**src/rtl/nim_rate_scaler.sv**
```systemverilog
// rtl/nim_rate_scaler.sv - per-channel rising-edge rate scaler with gated windows
// Optional running totals are built when NIM_SCALER_TOTALS_EN is defined.
module nim_rate_scaler #(
   parameter int N_CH       = 16,
   parameter int CNT_W      = 32,
   parameter int TOT_W      = 48,
   parameter int GATE_TICKS = 100_000_000
) (
   input  logic                    clk,
   input  logic                    reset,
   input  logic [N_CH-1:0]         trig_in,
   input  logic                    enable,
   input  logic                    clear,
   output logic [N_CH*CNT_W-1:0]   rates_out,
   output logic [N_CH*TOT_W-1:0]   totals_out,
   output logic                    gate_done,
   output logic [31:0]             gate_count
);

   localparam int               TICK_W    = $clog2(GATE_TICKS);
   localparam logic [TICK_W-1:0] TICK_LAST = TICK_W'(GATE_TICKS - 1);
   localparam logic [CNT_W-1:0] CNT_MAX   = '1;

   logic [N_CH-1:0]        trig_q;
   logic [N_CH-1:0]        rise;
   logic [TICK_W-1:0]      tick_q;
   logic [CNT_W-1:0]       live_q [N_CH];
   logic [CNT_W-1:0]       live_d [N_CH];
   logic [N_CH*CNT_W-1:0]  rates_q;
   logic [31:0]            gate_count_q;
   logic                   close_q;
   logic                   done_q;

   // live_d already includes this cycle's edge, so the closing edge lands in the closing window
   always_comb begin
      rise = trig_in & ~trig_q;
      for (int i = 0; i < N_CH; i++) begin
         live_d[i] = (rise[i] && live_q[i] != CNT_MAX) ? live_q[i] + CNT_W'(1) : live_q[i];
      end
   end

   always_ff @(posedge clk or posedge reset) begin
      if (reset) begin
         trig_q       <= '1;
         tick_q       <= '0;
         live_q       <= '{default: '0};
         rates_q      <= '0;
         gate_count_q <= '0;
         close_q      <= 1'b0;
         done_q       <= 1'b0;
      end else begin
         trig_q <= trig_in;
         if (clear) begin
            tick_q       <= '0;
            live_q       <= '{default: '0};
            rates_q      <= '0;
            gate_count_q <= '0;
            close_q      <= 1'b0;
            done_q       <= 1'b0;
         end else begin
            done_q  <= close_q;
            close_q <= 1'b0;
            if (enable) begin
               if (tick_q == TICK_LAST) begin
                  tick_q       <= '0;
                  gate_count_q <= gate_count_q + 32'd1;
                  close_q      <= 1'b1;
                  for (int i = 0; i < N_CH; i++) begin
                     rates_q[i*CNT_W +: CNT_W] <= live_d[i];
                     live_q[i]                 <= '0;
                  end
               end else begin
                  tick_q <= tick_q + TICK_W'(1);
                  live_q <= live_d;
               end
            end
         end
      end
   end

   assign rates_out  = rates_q;
   assign gate_count = gate_count_q;
   assign gate_done  = done_q;

`ifdef NIM_SCALER_TOTALS_EN
   localparam logic [TOT_W-1:0] TOT_MAX = '1;

   logic [TOT_W-1:0] tot_q [N_CH];
   logic [TOT_W-1:0] tot_d [N_CH];

   always_comb begin
      for (int i = 0; i < N_CH; i++) begin
         tot_d[i] = (rise[i] && tot_q[i] != TOT_MAX) ? tot_q[i] + TOT_W'(1) : tot_q[i];
      end
   end

   always_ff @(posedge clk or posedge reset) begin
      if (reset) begin
         tot_q <= '{default: '0};
      end else if (clear) begin
         tot_q <= '{default: '0};
      end else if (enable) begin
         tot_q <= tot_d;
      end
   end

   for (genvar g = 0; g < N_CH; g++) begin : g_tot
      assign totals_out[g*TOT_W +: TOT_W] = tot_q[g];
   end
`else
   assign totals_out = '0;
`endif

endmodule
```
**config.mk**
```make
export PLATFORM = ihp-sg13g2
export DESIGN_NAME = nim_rate_scaler
export DESIGN_NICKNAME = d
export VERILOG_FILES = /design/src/rtl/nim_rate_scaler.sv
export SDC_FILE = /design/constraint.sdc
export NUM_CORES = 2
export LEC_CHECK = 0
export BUFFER_PORTS_ARGS = -buffer_cell sg13g2_buf_2
export CAP_MARGIN = 40
export CORE_MARGIN = 18
export CORE_UTILIZATION = 45
export CTS_BUF_LIST = sg13g2_buf_16
export DETAILED_ROUTE_END_ITERATION = 6
export PLACE_DENSITY = 0.67
export SLEW_MARGIN = 10
export SYNTH_ARGS = -nofsm -noshare
export SYNTH_HDL_FRONTEND = slang
export SYNTH_SLANG_ARGS = --single-unit
```
**constraint.sdc**
```tcl
create_clock -name clk -period 30.2 [get_ports clk]
set_input_delay 7.55 -clock clk [delete_from_list [all_inputs] [get_ports clk]]
set_output_delay 7.55 -clock clk [all_outputs]
set_load 0.05 [all_outputs]
```
==> flow_summary.rst <==
.. list-table::
   :header-rows: 1

   * - Metric
     - Value
   * - Sink count of the clock tree
     - 1101
   * - I/O pin cnt
     - 1333
   * - Average routed wire per standard cell
     - 37.0 um
   * - Max-fanout violation count
     - 1
   * - Endpoint class of the critical path
     - flip-flop
   * - Number of buffer cells added on primary ports
     - 564
   * - Slew @ Worst Pin
     - 0.879 ns
   * - Weighted congestion reported at the end of routability-driven placement
     - 0.657
   * - Summed instance area of the synthesized netlist
     - 124000 um^2
   * - Detailed Place HPWL
     - 250000 um
   * - Antenna violations before repair
     - 3
   * - Arrival time of data at the critical path endpoint
     - 10.61 ns
   * - Maximum number of pins on one net before global-route repair
     - 17
   * - Buffers inserted during post-CTS setup optimization
     - 0
   * - Outcome
     - finished, violations left
   * - Setup repair after global routing missed its margin
     - false
   * - Residual antenna-violating net count after detailed routing
     - 0
   * - Final period util
     - 0.341
   * - Buffers & Inverters on Critical Path
     - 9
   * - Number of flip-flops and latches in the synthesized netlist
     - 1101
   * - Largest driver fanout on the critical path
     - 8
   * - H-tree lvl count
     - 5
   * - Share of layout cells above drive strength 1
     - 0.0954
   * - Failing checks
     - fanout limit
   * - Warnings from Yosys
     - 1
   * - Slew HR
     - 0.649
   * - Power density of the placed cells
     - 27.6 nW/um^2
   * - First-pass GRT wire length
     - 456000 um
   * - Reg-to-reg startpoint
     - tick_q[8]
   * - Growth of design area from synthesis to finish
     - 5.84%
   * - Starting density of the core
     - 0.453
   * - GRT Util Overall
     - 0.124
   * - Post-synthesis area per instance
     - 14.9 um^2
   * - Most common cell after layout, fill and taps aside
     - sg13g2_dfrbpq_1
   * - First-pass DRT Iterations
     - 5
   * - Final count of negative-setup-slack endpoints
     - 0
   * - Final core utilization
     - 0.479
   * - Setup ws final
     - 19.89 ns
   * - Reg clk slew, reported paths
     - 0.03 ns
   * - Area inside the core boundary
     - 273000 um^2
   * - CTS tree
     - built
   * - Total CTS buffers
     - 187
   * - Number of buffers between clock root and the deepest sink
     - 4
   * - Number of buffers added to fix hold violations after cts
     - 0
   * - Worst clock skew
     - 0.0220 ns
   * - Number of tapcells
     - 0
   * - Later-pin clock latency in the skew report
     - 0.44 ns
   * - Most frequent cells in the layout
     - sg13g2_dfrbpq_1, sg13g2_o21ai_1, sg13g2_tielo, sg13g2_buf_1, sg13g2_a21oi_1
   * - Most repeated library cell on the critical path
     - sg13g2_buf_1
   * - Share of the yosys chip area belonging to registers
     - 0.436
   * - Resize count post-CTS
     - 0
   * - Fin. Hold Viols
     - 0
   * - Aggregate global routing overflow
     - 0
   * - Number of DRC violations after detailed-routing iteration 0
     - 4042
   * - Worst stage delay on the critical path
     - 0.42 ns
   * - Startpoint type of the worst setup path
     - input pin
   * - Setup TNS Final
     - 0 ns
   * - CP startpoint
     - enable
   * - Series of cell instances along the critical path
     - buf_2, and4_1, nand3_1, nor4_2, buf_1, buf_1, buf_1, buf_1, buf_1, buf_1, buf_1, buf_1, o21ai_1, nor3_1
   * - Total vias in the final route
     - 58200
   * - Die height
     - 560 um
   * - # nets final
     - 8585
   * - CTS Root Cell
     - sg13g2_buf_16
   * - Worst Hold Launch
     - close_q
   * - Final critical-path required period
     - 10.31 ns
   * - Commonest register cell after synthesis
     - sg13g2_dfrbpq_1
   * - Worst IR Drop VDD
     - 1040 uV
   * - Average via count per standard cell
     - 6.78
   * - Minimum setup slack after placement
     - 19.44 ns
   * - Data required, critical path
     - 30.50 ns
   * - Dominant delay contributor by cell family on the critical path
     - buffers and inverters
   * - Type of the setup path with the least slack
     - in -> reg
   * - Fmax
     - 97.0 MHz
   * - Die extent in x
     - 560 um
   * - Hold/Removal Path Class
     - reg -> reg
   * - Library cell contributing the largest single delay on the critical path
     - sg13g2_nor4_2
   * - DRT Wirelength
     - 317000 um
   * - Std-Cell Rows
     - 138
   * - Total Die Area
     - 314000 um^2
   * - Cell count after synthesis
     - 8324
   * - Final Slew Violations
     - 0
   * - Via count of the first global-routing pass
     - 57900
   * - Leakage component of the power
     - 9580 nW
   * - Count of unresolved DRC violations after routing
     - 0
   * - Max-cap viol count
     - 0
   * - Number of unique standard cell types used by synthesis
     - 36
final cells by class:
type	count	area (um^2)
fillers	15600	142000
tie cells	768	5570
repair buffers	1327	10700
inverters	205	1120
clock buffers	197	8940
flip-flops and latches	1101	53900
clock inverters	2	12.7
multi-input cells	4975	50600
diodes	1	5.44
cells in the mapped netlist (38+ instances only):
master           count  area share
sg13g2_buf_4       175       0.021
sg13g2_nand4_1     277       0.024
sg13g2_nand3b_1     53      0.0054
sg13g2_and2_1      142       0.010
sg13g2_xor2_1      192       0.023
sg13g2_o21ai_1     777       0.057
sg13g2_buf_1      1272       0.075
sg13g2_nor3_1      491       0.036
sg13g2_nor4_2       38      0.0067
sg13g2_nor2_1      336       0.020
sg13g2_and4_1       96       0.011
sg13g2_and3_1      131       0.013
sg13g2_nand3_1     395       0.029
sg13g2_xnor2_1     168       0.020
sg13g2_buf_8        54       0.010
sg13g2_dfrbpq_1   1101        0.44
sg13g2_nor4_1      159       0.014
sg13g2_nand2_1     427       0.025
sg13g2_or3_1        52      0.0053
sg13g2_or2_1        41      0.0030
sg13g2_buf_2       541       0.040
sg13g2_a21oi_1     602       0.044
sg13g2_mux2_1       46      0.0067
sg13g2_inv_1       204      0.0090
sg13g2_a21o_1      398       0.041
report_power, final:
| group | switching, mW | total (mW) | internal [mW] |
|---|---|---|---|
| Combinational | 0.170 | 0.191 | 0.0209 |
| Sequential | 0.00286 | 1.98 | 1.98 |
| Clock | 0.478 | 1.44 | 0.949 |
metal layers:
layer / share of wire / track usage / wire length [um] / up-vias
Metal5: 0.00056 / 0 / 177 / -
Metal4: 0.049 / 0.00639 / 15400 / 28
Metal3: 0.47 / 0.210 / 148000 / 2029
Metal2: 0.48 / 0.287 / 153000 / 28000
Metal1: - / - / - / 28100
worst reg2reg max path, stage delays in order (launching register included):
cell	delay [ns]
sg13g2_dfrbpq_1	0.22
sg13g2_nor4_2	0.23
sg13g2_nand4_1	0.25
sg13g2_nor4_2	0.76
sg13g2_nor2_1	0.43
sg13g2_buf_1	0.28
sg13g2_buf_1	0.24
sg13g2_buf_1	0.17
sg13g2_buf_1	0.17
sg13g2_buf_1	0.19
sg13g2_buf_1	0.17
sg13g2_buf_1	0.20
sg13g2_buf_1	0.20
sg13g2_a21o_1	0.15
sg13g2_a21o_1	0.11
flip-flops by register name, summed over array words and instances, names as in the netlist:
register	flops
live_q	512
gate_count	32
gate_done	1
close_q	1
trig_q	16
rates_out	512
tick_q	27
metrics by stage:
stage          power [mW]  std cells  hold WS, ns  area, um^2
2_1_floorplan        2.28       9091        0.246      129000
3_3_place_gp         2.18       8376        0.250      122000
3_5_place_dp         2.18       8376        0.251      122000
4_1_cts              3.60       8575        0.258      131000
5_1_grt              3.67       8576        0.264      131000
6_report             3.61       8576        0.258      131000
worst paths after layout:
kind                                  endpoint  slack, ns  cells after the start
worst max-delay path            rates_out[400]      19.89                     14
worst min-delay path                 gate_done       0.26                      1
worst max register to register      live_q[32]      26.31                     14
worst min register to register       gate_done       0.26                      1
max in group asynchronous           trig_q[15]      20.15                     13
min in group asynchronous       rates_out[310]       7.62                      3
cells by family (layout without fill, tap and decap cells):
logic type | count (synthesis) | in the layout | synth area share
muxes | 46 | 46 | 0.00675
xor gates and xnor gates | 360 | 360 | 0.0423
other | 1 | 769 | 0.0000587
DFF | 1101 | 1101 | 0.436
buffers and inverters | 2247 | 1731 | 0.154
AOI/OAI and AO/OA | 1825 | 1825 | 0.147
and+or+nand+nor | 2744 | 2744 | 0.214
Note: power is estimated with default switching activity, not from simulation.
